### config.mk
export PLATFORM = ihp-sg13g2
export DESIGN_NAME = counter_arbiter
export DESIGN_NICKNAME = d
export VERILOG_FILES = /design/src/rtl/counter_arbiter.sv
export SDC_FILE = /design/constraint.sdc
export NUM_CORES = 1
export LEC_CHECK = 0
export BUFFER_PORTS_ARGS = -buffer_cell sg13g2_buf_2
export CORE_AREA = 20 20 83 86
export CTS_BUF_LIST = sg13g2_buf_4
export DETAILED_ROUTE_END_ITERATION = 16
export DIE_AREA = 0 0 103 106
export GPL_TIMING_DRIVEN = 0
export PLACE_DENSITY = 0.81
export SLEW_MARGIN = 10
export SYNTH_ARGS = -nofsm -noshare
export SYNTH_HDL_FRONTEND = slang
export SYNTH_SLANG_ARGS = --single-unit
### constraint.sdc
create_clock -name clk -period 1.5 [get_ports clk]
set_clock_uncertainty 0.2 [all_clocks]
set_input_delay 0.3 -clock clk [delete_from_list [all_inputs] [get_ports clk]]
set_output_delay 0.3 -clock clk [all_outputs]
set_load 0.02 [all_outputs]
### src/rtl/counter_arbiter.sv
// Two-requester round-robin arbiter that lends one external 8-bit T-flip-flop
// counter for a timed interval of len increments, then pulses done.
module counter_arbiter (
  input  logic       clk,
  input  logic       clr,
  input  logic       req0,
  input  logic       req1,
  input  logic [7:0] len0,
  input  logic [7:0] len1,
  input  logic [7:0] cnt_q,
  output logic       gnt0,
  output logic       gnt1,
  output logic       done0,
  output logic       done1,
  output logic       busy,
  output logic       cnt_t,
  output logic       cnt_clr
);

  localparam int unsigned CW = 8;

  typedef enum logic [2:0] {
    IDLE  = 3'd0,
    CLEAR = 3'd1,
    RUN   = 3'd2,
    DONE  = 3'd3,
    ABORT = 3'd4
  } state_t;

  state_t        state, state_nx;
  logic [CW-1:0] len_r, len_nx;
  logic          sel, sel_nx;
  logic          last, last_nx;
  logic          gnt0_nx, gnt1_nx;
  logic          done0_nx, done1_nx;
  logic          busy_nx;
  logic          cnt_clr_nx;
  logic          req_sel;

  // Level request of whichever requester currently owns the counter
  assign req_sel = sel ? req1 : req0;

  // Toggle enable must follow the live counter so counting stops exactly at len_r
  assign cnt_t = (state == RUN) && (cnt_q != len_r);

  always_ff @(posedge clk or posedge clr) begin
    if (clr) begin
      state   <= IDLE;
      len_r   <= '0;
      sel     <= 1'b0;
      last    <= 1'b1;
      gnt0    <= 1'b0;
      gnt1    <= 1'b0;
      done0   <= 1'b0;
      done1   <= 1'b0;
      busy    <= 1'b0;
      cnt_clr <= 1'b0;
    end else begin
      state   <= state_nx;
      len_r   <= len_nx;
      sel     <= sel_nx;
      last    <= last_nx;
      gnt0    <= gnt0_nx;
      gnt1    <= gnt1_nx;
      done0   <= done0_nx;
      done1   <= done1_nx;
      busy    <= busy_nx;
      cnt_clr <= cnt_clr_nx;
    end
  end

  // Next state plus the next value of every registered output
  always_comb begin
    state_nx   = state;
    len_nx     = len_r;
    sel_nx     = sel;
    last_nx    = last;
    gnt0_nx    = gnt0;
    gnt1_nx    = gnt1;
    done0_nx   = 1'b0;
    done1_nx   = 1'b0;
    cnt_clr_nx = 1'b0;

    case (state)
      IDLE: begin
        if (req0 || req1) begin
          sel_nx     = (req0 && req1) ? ~last : req1;
          len_nx     = sel_nx ? len1 : len0;
          gnt0_nx    = ~sel_nx;
          gnt1_nx    = sel_nx;
          cnt_clr_nx = 1'b1;
          state_nx   = CLEAR;
        end
      end
      CLEAR: state_nx = req_sel ? RUN : ABORT;
      RUN: begin
        if (!req_sel) begin
          state_nx = ABORT;
        end else if (cnt_q == len_r) begin
          state_nx = DONE;
        end
      end
      DONE: begin
        gnt0_nx  = 1'b0;
        gnt1_nx  = 1'b0;
        state_nx = IDLE;
      end
      ABORT:   state_nx = IDLE;
      default: state_nx = IDLE;
    endcase

    // Entry actions: abort drops the grant and re-clears, done pulses once
    if (state_nx == ABORT) begin
      gnt0_nx    = 1'b0;
      gnt1_nx    = 1'b0;
      cnt_clr_nx = 1'b1;
      last_nx    = sel;
    end else if (state_nx == DONE) begin
      done0_nx = ~sel;
      done1_nx = sel;
      last_nx  = sel;
    end

    busy_nx = (state_nx != IDLE);
  end

endmodule

# Yosys cells after proc, flatten, opt, wreduce, memory -nomap -nowiden
# Cells that the tools add are included.
# totals
ff_bits	19
latch_bits	0
ramBits	0
rom_bits	0
input_bits	28
out_inout_bits	7
word_cells	53
mem_count	0
# op_classes
addsub	0
multipliers	0
div	0
n_lt_le_gt_ge	0
eq_ne	8
shift	0
muxes	23
bitwise	3
n_reduce_logical	9
# ops
operator	count
two-way mux 1 bit	15
two-way mux 3 bit	4
== test 3 x 2 -> 1 bit (second input constant)	3
case mux 3 bit (3 select lines)	1
== test 8 bit	1
two-way mux 8 bit	1
inequality test 8 bit	1
nonzero test 3 bit	2
case mux 1 bit (2 select lines)	2
AND reduction 2 bit	2
== test 3 x 1 -> 1 bit (second input constant)	1
== test 3 bit (second input constant)	1
logical NOT 3 bit	1
inequality test 3 bit (second input constant)	1
inverter 1 bit	3
logical AND 1 bit	2
nonzero test 2 bit	1
logical OR 1 bit	1

# Logic depth before layout (Yosys ltp)
# Gate-level depths: netlist of the first run.
# logic_depth
ltp_word	7
depth_mapped	5
mapped_depth_nobuf	4

# Worst setup path after synthesis of the first run
# No wires, ideal clock.
# synth_timing
path_type	input -> register
start	input port cnt_q[2]
end	register last
setup_ns	0.138
arrival_ns	0.890
required_ns	1.162
slack_ns	0.272
path_stages	4
path_buffers	0
cell_sequence	xnor2_1 > nand4_1 > or4_1 > a221oi_1
# synth_via
elab_chain_len	6
elab_cells_between_ends	8
classes_between	eq/ne (3); mux (4); reduce/logical (1)
# synth_lines
element	line	rtl
start, declared	10	input logic [7:0] cnt_q,
== test 8 bit (*)	99	end else if (cnt_q == len_r) begin
two-way mux 3 bit (*)	99	
two-way mux 3 bit (*)	97	if (!req_sel) begin
case mux 3 bit (3 select lines) (*)	84	case (state)
== test 3 bit / == test 3 x 2 -> 1 bit (equally long branches)	113, 118	
two-way mux 1 bit / nonzero test 2 bit (equally long branches)	--	
end signal, assigned	62	last <= last_nx;
end, declared	33	logic last, last_nx;
# Every way passes the cells marked *; elsewhere a longest branch is shown, timed or not.
# A chain may end at the register's enable or synchronous reset.

# Worst setup path in the final report of the first run
# layout_timing
start	register len_r[7]
end	output port cnt_t
# layout_via
elab_chain_len	2
# layout_lines
element	line	rtl
start, declared	31	logic [CW-1:0] len_r, len_nx;
start signal, assigned	60	len_r <= len_nx;
inequality test 8 bit	44	assign cnt_t = (state == RUN) && (cnt_q != len_r);
logical AND 1 bit	44	
end, declared	16	output logic cnt_t,
# No other way between the ends.

==> results of run 1 <==
critical path, delay by kind of cell (launching register included):
| kind | cells | cell delay [ps] |
|---|---|---|
| flops | 1 | 200 |
| simple gates | 3 | 350 |
| buf+inv | 1 | 100 |
| xor+xnor | 1 | 100 |
synthesized netlist by cell type, drive strengths merged, types with 2 or more instances:
cell,n
buf,2
dfrbpq,19
inv,4
mux2,17
nand2,4
nand4,2
nor2,9
nor2b,2
nor3,5
o21ai,4
or4,2
xnor2,9
layout by cell type, fill, tap and decap left out, types with 4 or more instances in the layout:
master    count
buf_4         5
inv_1         5
nand2_1       4
buf_1         4
dfrbpq_1     19
nor2_1        9
nor3_1        5
buf_2        37
mux2_1       16
o21ai_1       4
xnor2_1       9
metal layers:
| layer | wire length (um) | part of all wire [%] | track usage [%] |
|---|---|---|---|
| Metal5 | 0 | 0 | 0 |
| Metal2 | 1790 | 55 | 11.1 |
| Metal3 | 1460 | 45 | 6.71 |
| Metal4 | 18 | 0.55 | 0 |
final cells by class:
type                    count  area (um^2)  area share, %
clock buffers               5         72.6           3.39
inverters                   4         21.8           1.02
flip-flops and latches     19          931           43.4
multi-input cells          60          748           34.9
clock inverters             1         5.44          0.254
repair buffers             39          347           16.2
plain buffers               2         18.1          0.847
report_power, final:
part           switching, mW  internal [mW]
combinational          0.267          0.343
sequential             0.109           1.01
clock                  0.105          0.124
repair_timing:
item,in CTS,in global routing
resized for setup,0,1
endpoints found under the setup margin,0,8
setup buffers,0,0
kinds of logic after synthesis:
| family | count (synthesis) | synth area share, % |
|---|---|---|
| and+or+nand+nor | 28 | 14.4 |
| DFF | 19 | 54.2 |
| muxes | 17 | 18.1 |
| xor gates and xnor gates | 9 | 7.60 |
| AOI/OAI and AO/OA | 6 | 3.48 |
| buffers and inverters | 6 | 2.32 |
sequential cells by signal, indices dropped and copies added (netlist names):
register and flops:
busy 1, cnt_clr 1, done0 1, done1 1, gnt0 1, gnt1 1
last 1, len_r 8, sel 1, state 3
metrics by stage:
stage                     worst slack (ps)  area, um^2
after floorplan                        272        1720
after global placement                 108        2030
after detailed placement              27.0        2060
after CTS                             40.8        2140
after global routing                  2.46        2140
final                                 64.8        2140
worst max path at each step:
stage | slack [ps] | start | endpoint | depth (start not counted)
after detailed placement | 30 | req0 | len_r[5]$_DFFE_PP0P_ | 7
after CTS | 40 | state[1]$_DFF_PP0_ | len_r[2]$_DFFE_PP0P_ | 5
after floorplan | 270 | cnt_q[2] | last$_DFFE_PP1P_ | 4
after global placement | 110 | cnt_q[2] | cnt_t | 6
after global routing | 2 | len_r[5]$_DFFE_PP0P_ | cnt_t | 5
final | 60 | len_r[7]$_DFFE_PP0P_ | cnt_t | 5
==> impl_results.md, run 1 <==
- Status: complete, no violations
- Hold wc startpoint: sel$_DFFE_PP0P_
- FMAX: ~700 MHz
- Worst slew margin: approximately 90%
- Average instance area after synthesis: 20.2 um^2
- Via-per-instance ratio: around 5.5
- Tap Cells: 0
- Number of global-route vias before repair: slightly below 800
- Final wirelength: ~3300 um
- Tmin final: between 1000 and 1500 ps
- Global-route wire length before repair: between 4000 and 5000 um
- Syn Nets: about 110
- Largest net degree at the start of global routing: 9
- Synth top area cells: dfrbpq_1, mux2_1, xnor2_1
- Hold path cells: 1
- Hold EP: done0$_DFF_PP0_
- Die height: ~110 um
- Crit path kind: register to primary output
- CTS Hold Bufs: 0
- Total gr overflow: 0
- Peak per-stage delay on the critical path: 200 ps
- Yosys reg bits: 19
- Syn Std Cell Area: around 1700 um^2
- Layout Cells excl Fill: 130
- Critical Path AT: between 900 and 1000 ps
- Root Driver: buf_4
- Final net count: 159
- H-tree depth: 2
- Number of DRC markers in iteration 0: 20
- Reg2Reg Depth: 5
- Max Cap Viol: 0
- Area Growth Syn to Fin: 24.7%
- Inserted Clock Buffers: 5
- Cell variety after synth: 19
- Worst setup EP type: primary output
- DIE AREA: approximately 11000 um^2
- Fillers: just over 200
- # port buffers: 34
- Num ports: 35
- Worst VDD drop: ~5.4 mV
- Post-synth top area share: a little over half
- Syn Inst Count: 85
- CTS clk-pin slew, worst paths: around 40 ps
- Setup crit start kind: register
- Power after layout: 1.96 mW
- Placed Instances: about 120
- Final Util: between 50 and 60%
- Post-synth top area cell: dfrbpq_1
- Row count: 16
- Fin. max-slew vios: 0
- Pwr/cell area: 912 nW/um^2
- Tightest Pin Transition: between 200 and 250 ps
- DRC violations left: 0
- Post-DP HPWL: between 2000 and 3000 um
- Antenna violations before repair: 0
- GRT Resource Usage Total: under 10%
- Worst EP required: 1000 ps
- Worst R2R Setup Slack: 140 ps
- Critical-path cell list: xnor2_1 > nand4_1 > nor2_1 > nor2_1 > buf_2
- Final hold vios: 0
- Initial core utilization: approximately 46%
- Critical R2R Launch: state[1]$_DFF_PP0_
- CTS tree: done
- Routed via count: between 700 and 800
- Die X: slightly above 100 um
- Top FF cell, synth: dfrbpq_1
- Final Hold Slack: 103 ps
- TNS Setup: 0 ps
- GPL Wtd Cong: 0.543
- Slowest CP cell: dfrbpq_1
- Core ar.: roughly 3800 um^2
- Critical path fanouts, max: 2
- DRT Pass-1 Iters: 4
- Final ANT Viol Nets: 0
- Final setup fails: 0
- R2R Path End: len_r[2]$_DFFE_PP0P_
- LEAKAGE: ~120 nW
- TritonCTS sink count: 19
- N_diodes: 0
- Seq/Total Area, Yosys: between 50 and 60%
- Crit share post-route: 95.7%
- Wire per inst: roughly 25 um
- RSZ-0062 raised after global routing: false
- Fraction of layout cells with a size suffix above 1: between 30 and 40%
- Worst skew pair latency: around 180 ps
- Max-fanout violation count: 0
- CTS Buffer Depth: 2
- Most common cell on crit path: nor2_1
- Worst hold-check path type: register to register
- Number of synthesis warnings: 1
Note: power is estimated with default switching activity, not from simulation.
==> run 2: changes to the inputs <==
Settings changed: ABC_CLOCK_PERIOD_IN_PS set to 1500, CORE_AREA 20 20 83 86 to not set, CORE_MARGIN set to 20, CORE_UTILIZATION set to 40, DIE_AREA 0 0 103 106 to not set, PLACE_DENSITY 0.81 to 0.76.
==> run 2 against run 1 <==
Die area increased by 2.0%. Largest power group unchanged. Critical path type unchanged. Fmax decreased by 0.47%. Count of clock-buffer cells in the layout unchanged.
==> impl_results.md, run 2 (synthesized netlist as in run 1, its figures left out) <==
- Status: complete, no violations
- Critical path fanouts, max: 2 (unchanged)
- Final setup fails: 0 (unchanged)
- Die height: 106 um (-0.43%)
- Tmin final: 1440 ps (+6.83 ps)
- CTS clk-pin slew, worst paths: 40 ps (about the same)
- Worst slew margin: 90.6% (+0.15 points)
- FMAX: 693 MHz (-0.47%)
- Cell area after layout: 2160 um^2 (+0.76%)
- Worst R2R Setup Slack: 130 ps (about the same)
- CTS Buffer Depth: 2 (unchanged)
- DRT Pass-1 Iters: 4 (unchanged)
- Wire per inst: 26.3 um (+4.5%)
- Max Cap Viol: 0 (unchanged)
- Tightest Pin Transition: 235 ps (-3.83 ps)
- H-tree depth: 2 (unchanged)
- Final ANT Viol Nets: 0 (unchanged)
- # port buffers: 34 (unchanged)
- Die X: 106 um (+2.5%)
- CTS tree: done
- Number of global-route vias before repair: 803 (+3.9%)
- Post-DP HPWL: 2770 um (+2.5%)
- Pwr/cell area: 915 nW/um^2 (+0.31%)
- Most flops, register: len_r
- Crit share post-route: 96.1% (+0.46 points)
- Worst setup EP type: primary output
- Via-per-instance ratio: 5.76 (+4.4%)
- GRT Resource Usage Total: 4.49% (+0.19 points)
- Final Hold Slack: 99.4 ps (-3.70 ps)
- Max reg flops: 8 (unchanged)
- CTS Hold Bufs: 0 (unchanged)
- DIE AREA: 11100 um^2 (+2.0%)
- N_diodes: 0 (unchanged)
- Placed inst area: 2060 um^2 (unchanged)
- Final hold vios: 0 (unchanged)
- DRC violations left: 0 (unchanged)
- Crit path kind: register to primary output
- Worst skew pair latency: 180 ps (about the same)
- Critical Path AT: 940 ps (about the same)
- Worst slack, placed: 21.4 ps (-5.54 ps)
- Worst setup margin: 58.0 ps (-6.83 ps)
- Number of DRC markers in iteration 0: 35 (+75%)
- Commonest non-fill, non-tap cell in the layout: buf_2
- Power after layout: 1.98 mW (+1.1%)
- Final wirelength: 3470 um (+6.1%)
- Row count: 16 (unchanged)
- Fin. max-slew vios: 0 (unchanged)
- Max-fanout violation count: 0 (unchanged)
- Total gr overflow: 0 (unchanged)
- Antenna violations before repair: 0 (unchanged)
- Initial core utilization: 43.5% (-2.0 points)
- Slowest CP cell: dfrbpq_1
- Area Growth Syn to Fin: 25.7%
- Metal2 WL: 1930 um (+7.5%)
- Worst hold-check path type: register to register
- Core ar.: 3950 um^2 (+4.6%)
- Fraction of layout cells with a size suffix above 1: 33.3% (+0.26 points)
- Inserted Clock Buffers: 5 (unchanged)
- Tap Cells: 0 (unchanged)
- Root Driver: buf_4
- Largest net degree at the start of global routing: 9 (unchanged)
- Worst VDD drop: 5.47 mV (+1.6%)
- Metal4 routed WL: 104 um (+480%)
- Most frequent cells in the layout: buf_2, dfrbpq_1, mux2_1, nor2_1, xnor2_1
- DR WL Metal3: 1430 um (-1.5%)
- Global-route wire length before repair: 5200 um (+5.7%)
- Most common cell on crit path: nor2_1
- Final net count: 161 (+1.3%)
- Worst EP required: 1000 ps (about the same)
- TritonCTS sink count: 19 (unchanged)
- Critical-path cell list: xnor2_1 > nand4_1 > nor2_1 > nor2_1 > buf_2
- LEAKAGE: 127 nW (+9.9%)
- Num ports: 35 (unchanged)
- Setup crit start kind: register
- Biggest regs: len_r x8, state x3
- Routed via count: 760 (+6.0%)
- TNS Setup: 0 ps (unchanged)
- Peak per-stage delay on the critical path: 200 ps (about the same)
- GPL Wtd Cong: 0.505 (-7.0%)
-- run 2: path summary, 6_finish.rpt --
kind	start	end	cells past startpoint
max in group asynchronous	clr	state[0]$_DFF_PP0_	4
worst min register to register	gnt1$_DFFE_PP0P_	gnt1$_DFFE_PP0P_	2
worst max register to register	state[2]$_DFF_PP0_	len_r[2]$_DFFE_PP0P_	5
worst min-delay path	gnt1$_DFFE_PP0P_	gnt1$_DFFE_PP0P_	2
worst max-delay path	len_r[7]$_DFFE_PP0P_	cnt_t	5
min in group asynchronous	clr	state[2]$_DFF_PP0_	3
-- run 2: power breakdown --
part           switching, mW  internal, mW
clock                  0.111         0.124
combinational          0.277         0.345
sequential             0.110          1.01
-- run 2: stage by stage --
step                instances  util (%)
floorplan                  85         -
global placement          119      51.3
detailed placement        124      52.3
CTS                       130      54.2
global route              132      54.7
finish                    132      54.7
-- run 2: cell type report --
| cell class | instances | area (um^2) |
|---|---|---|
| clock buffers | 5 | 72.6 |
| clock inverters | 1 | 5.44 |
| multi-input cells | 60 | 748 |
| flip-flops and latches | 19 | 933 |
| fillers | 211 | 1790 |
| repair buffers | 41 | 361 |
| inverters | 4 | 21.8 |
| plain buffers | 2 | 18.1 |
-- run 2: worst max-delay path: cells and delay by family, from the launching register on --
kind / cells / cell delay, ps
flip-flops: 1 / 200
buffers and inverters: 1 / 100
AND/OR/NAND/NOR: 3 / 360
XOR/XNOR: 1 / 110
-- run 2: metal layers --
metal | up-vias | track usage [%] | share of wire, %
Metal2 | 338 | 11.9 | 56
Metal5 | - | 0 | 0
Metal1 | 404 | - | -
Metal4 | 0 | 0 | 3.0
Metal3 | 18 | 6.78 | 41
-- run 2: what timing repair did --
action | 4_1_cts | 5_1_grt
resized for setup | 0 | 2
endpoints found under the setup margin | 0 | 8
setup buffers | 0 | 2
==> run 3: changes to the inputs <==
Settings changed: SETUP_SLACK_MARGIN set to 0.2.
==> run 3 against run 2 <==
Critical path type unchanged. Non-clock buffer count up 10. Register-to-register slack worse by 20 ps. Sequential cell count unchanged. Clock power about the same. Via count up 7.9%. Global-route usage up 0.14 points. Worst setup slack better by 29 ps. Critical path depth unchanged. Sequential share of layout area down 2.0 points. Cell area up 5.6%.
==> impl_results.md, run 3 (synthesized netlist as in run 1, its figures left out) <==
- Status: complete, no violations
- Die height: 106 um (unchanged)
- Critical path fanouts, max: 2 (unchanged)
- Final net count: 171 (+6.2%)
- # port buffers: 34 (unchanged)
- Pwr/cell area: 901 nW/um^2 (-1.6%)
- Total gr overflow: 0 (unchanged)
- Slowest CP cell: dfrbpq_2
- WP buf/inv: 1 (unchanged)
- Number of DRC markers in iteration 0: 37 (+5.7%)
- Largest net degree at the start of global routing: 9 (unchanged)
- Final ANT Viol Nets: 0 (unchanged)
- Antenna violations before repair: 0 (unchanged)
- Post-DP HPWL: 2770 um (unchanged)
- Area Growth Syn to Fin: 32.7%
- GRT Resource Usage Total: 4.63% (+0.14 points)
- R2R Path End: last$_DFFE_PP1P_
- Global routing usage on Metal2: 12.4% (+0.54 points)
- Via-per-instance ratio: 5.77 (+0.30%)
- Wire per inst: 25.1 um (-4.3%)
- Setup crit start kind: register
- Critical-path cell list: xnor2_1 > nand4_1 > nor2_2 > nor2_2 > buf_8
- Final Util: 57.8% (+3.1 points)
- CTS Hold Bufs: 0 (unchanged)
- Cell area after layout: 2280 um^2 (+5.6%)
- Die X: 106 um (unchanged)
- Global-route wire length before repair: 5370 um (+3.3%)
- Max reg flops: 8 (unchanged)
- TritonCTS sink count: 19 (unchanged)
- Hold EP: gnt1$_DFFE_PP0P_
- Worst EP required: 1000 ps (about the same)
- Max Cap Viol: 0 (unchanged)
- CTS tree: done
- Worst hold-check path type: register to register
- DIE AREA: 11100 um^2 (unchanged)
- Fin. max-slew vios: 0 (unchanged)
- CP top delay family: simple AND/OR/NAND/NOR gates
- Hold wc startpoint: gnt1$_DFFE_PP0P_
- Initial core utilization: 43.5% (unchanged)
- N_diodes: 0 (unchanged)
- Worst R2R Setup Slack: 110 ps (-20 ps)
- Crit share post-route: 94.2% (-1.9 points)
- Max-fanout violation count: 0 (unchanged)
- Worst slew margin: 90.8% (+0.23 points)
- Fraction of layout cells with a size suffix above 1: 38.0% (+4.7 points)
- CTS Buffer Depth: 2 (unchanged)
- Root Driver: buf_4
- Final setup fails: 0 (unchanged)
- RSZ-0062 raised after global routing: true
- GPL Wtd Cong: 0.505 (unchanged)
- Number of global-route vias before repair: 832 (+3.6%)
- Clock Power Share: 11.4% (-0.5 points)
- Most flops, register: len_r
- Final wirelength: 3570 um (+2.9%)
- GR Util Metal3: 6.88% (+0.099 points)
- Num ports: 35 (unchanged)
- Crit path kind: register to primary output
- Biggest regs: len_r x8, state x3
- Worst VDD drop: 5.78 mV (+5.7%)
- Final hold vios: 0 (unchanged)
- Hold path cells: 2 (unchanged)
- Reg2Reg Depth: 7 (+2)
- GRT Metal4 Usage: 0% (unchanged)
- Peak per-stage delay on the critical path: 190 ps (about the same)
- Worst setup EP type: primary output
- Worst skew pair latency: 180 ps (about the same)
- Most frequent cells in the layout: buf_2, mux2_1, buf_1, dfrbpq_1, xnor2_1
- Commonest non-fill, non-tap cell in the layout: buf_2
- DRC violations left: 0 (unchanged)
- Row count: 16 (unchanged)
- FMAX: 708 MHz (+2.1%)
- Tightest Pin Transition: 230 ps (-5.74 ps)
- H-tree depth: 2 (unchanged)
- Combinational share of power: 33.8% (+2.4 points)
- Core ar.: 3950 um^2 (unchanged)
- Net Sw Power: 0.514 mW (+3.2%)
- GRT Max-Usage Layer: Metal2
- Sequential fraction of design power: 54.8% (-1.9 points)
- TNS Setup: 0 ps (unchanged)
- DRT Pass-1 Iters: 4 (unchanged)
- Inserted Clock Buffers: 5 (unchanged)
- Critical Path AT: 910 ps (-30 ps)
- LEAKAGE: 121 nW (-4.8%)
- Placed inst area: 2060 um^2 (unchanged)
- Tmin final: 1410 ps (-29.0 ps)
- CTS clk-pin slew, worst paths: 40 ps (about the same)
- Most common cell on crit path: nor2_2
- Cell internal pwr: 1.54 mW (+4.2%)
- Routed via count: 820 (+7.9%)
- Power after layout: 2.05 mW (+4.0%)
- Tap Cells: 0 (unchanged)
- Critical R2R Launch: len_r[6]$_DFFE_PP0P_
- Switching share of power: 25.0% (-0.18 points)
## run 3: changes by cell type in the layout (fill, tap and decap cells not counted), moves of 2 or more
cell      change
nor2_1        -4
dfrbpq_1      -4
dfrbpq_2      +4
buf_1        +10
nor2_2        +4
buf_2         -2
## run 3: cell type report
type,instances,area (um^2)
Clock buffer,5,72.6
Sequential cell,19,940
Fill cell,207,1670
Multi-Input combinational cell,60,769
Clock inverter,1,5.44
Timing Repair Buffer,51,454
Inverter,4,21.8
Buffer,2,18.1
## run 3: layer usage
metal   vias to the layer above  wire (um)  share of wire [%]
Metal5                        -         30               0.84
Metal4                        4        152                4.3
Metal3                       32       1440                 40
Metal2                      361       1940                 54
Metal1                      423          -                  -
## run 3: stage by stage
stage / cells / setup WS, ps / hold slack [ps]
detailed placement: 124 / 21.4 / 90.8
global route: 142 / 18.5 / 124
CTS: 135 / 86.4 / 104
finish: 142 / 87.0 / 99.6
global placement: 119 / 89.7 / 84.5
floorplan: 85 / 272 / 64.8
## run 3: worst max-delay path by stage
stage                               startpoint              endpoint  slack, ps  depth (start not counted)
final                     len_r[3]$_DFFE_PP0P_                 cnt_t         90                          5
after global routing      len_r[3]$_DFFE_PP0P_                 cnt_t         20                          5
after CTS                 len_r[3]$_DFFE_PP0P_                 cnt_t         90                          5
after detailed placement                  req0  len_r[6]$_DFFE_PP0P_         20                          7
after global placement                cnt_q[2]                 cnt_t         90                          6
after floorplan                       cnt_q[2]      last$_DFFE_PP1P_        270                          4
## run 3: power groups by stage
stage / clock network, mW / registers (mW) / logic (mW)
floorplan: 0 / 1.12 / 0.429
global placement: 0 / 1.11 / 0.587
detailed placement: 0 / 1.13 / 0.611
CTS: 0.240 / 1.12 / 0.658
global route: 0.256 / 1.14 / 0.764
finish: 0.234 / 1.13 / 0.695
## run 3: worst reg2reg max path: stages (launching register included)
cell and delay, ps:
dfrbpq_2 190, xnor2_1 80, nand4_1 170, buf_1 100
buf_1 60, buf_1 60, or4_1 240, a221oi_1 150
## run 3: timing repair
item / CTS / global route
pin swaps: 4 / 7
setup buffers: 5 / 7
resized for setup: 5 / 9
endpoints found under the setup margin: 9 / 12
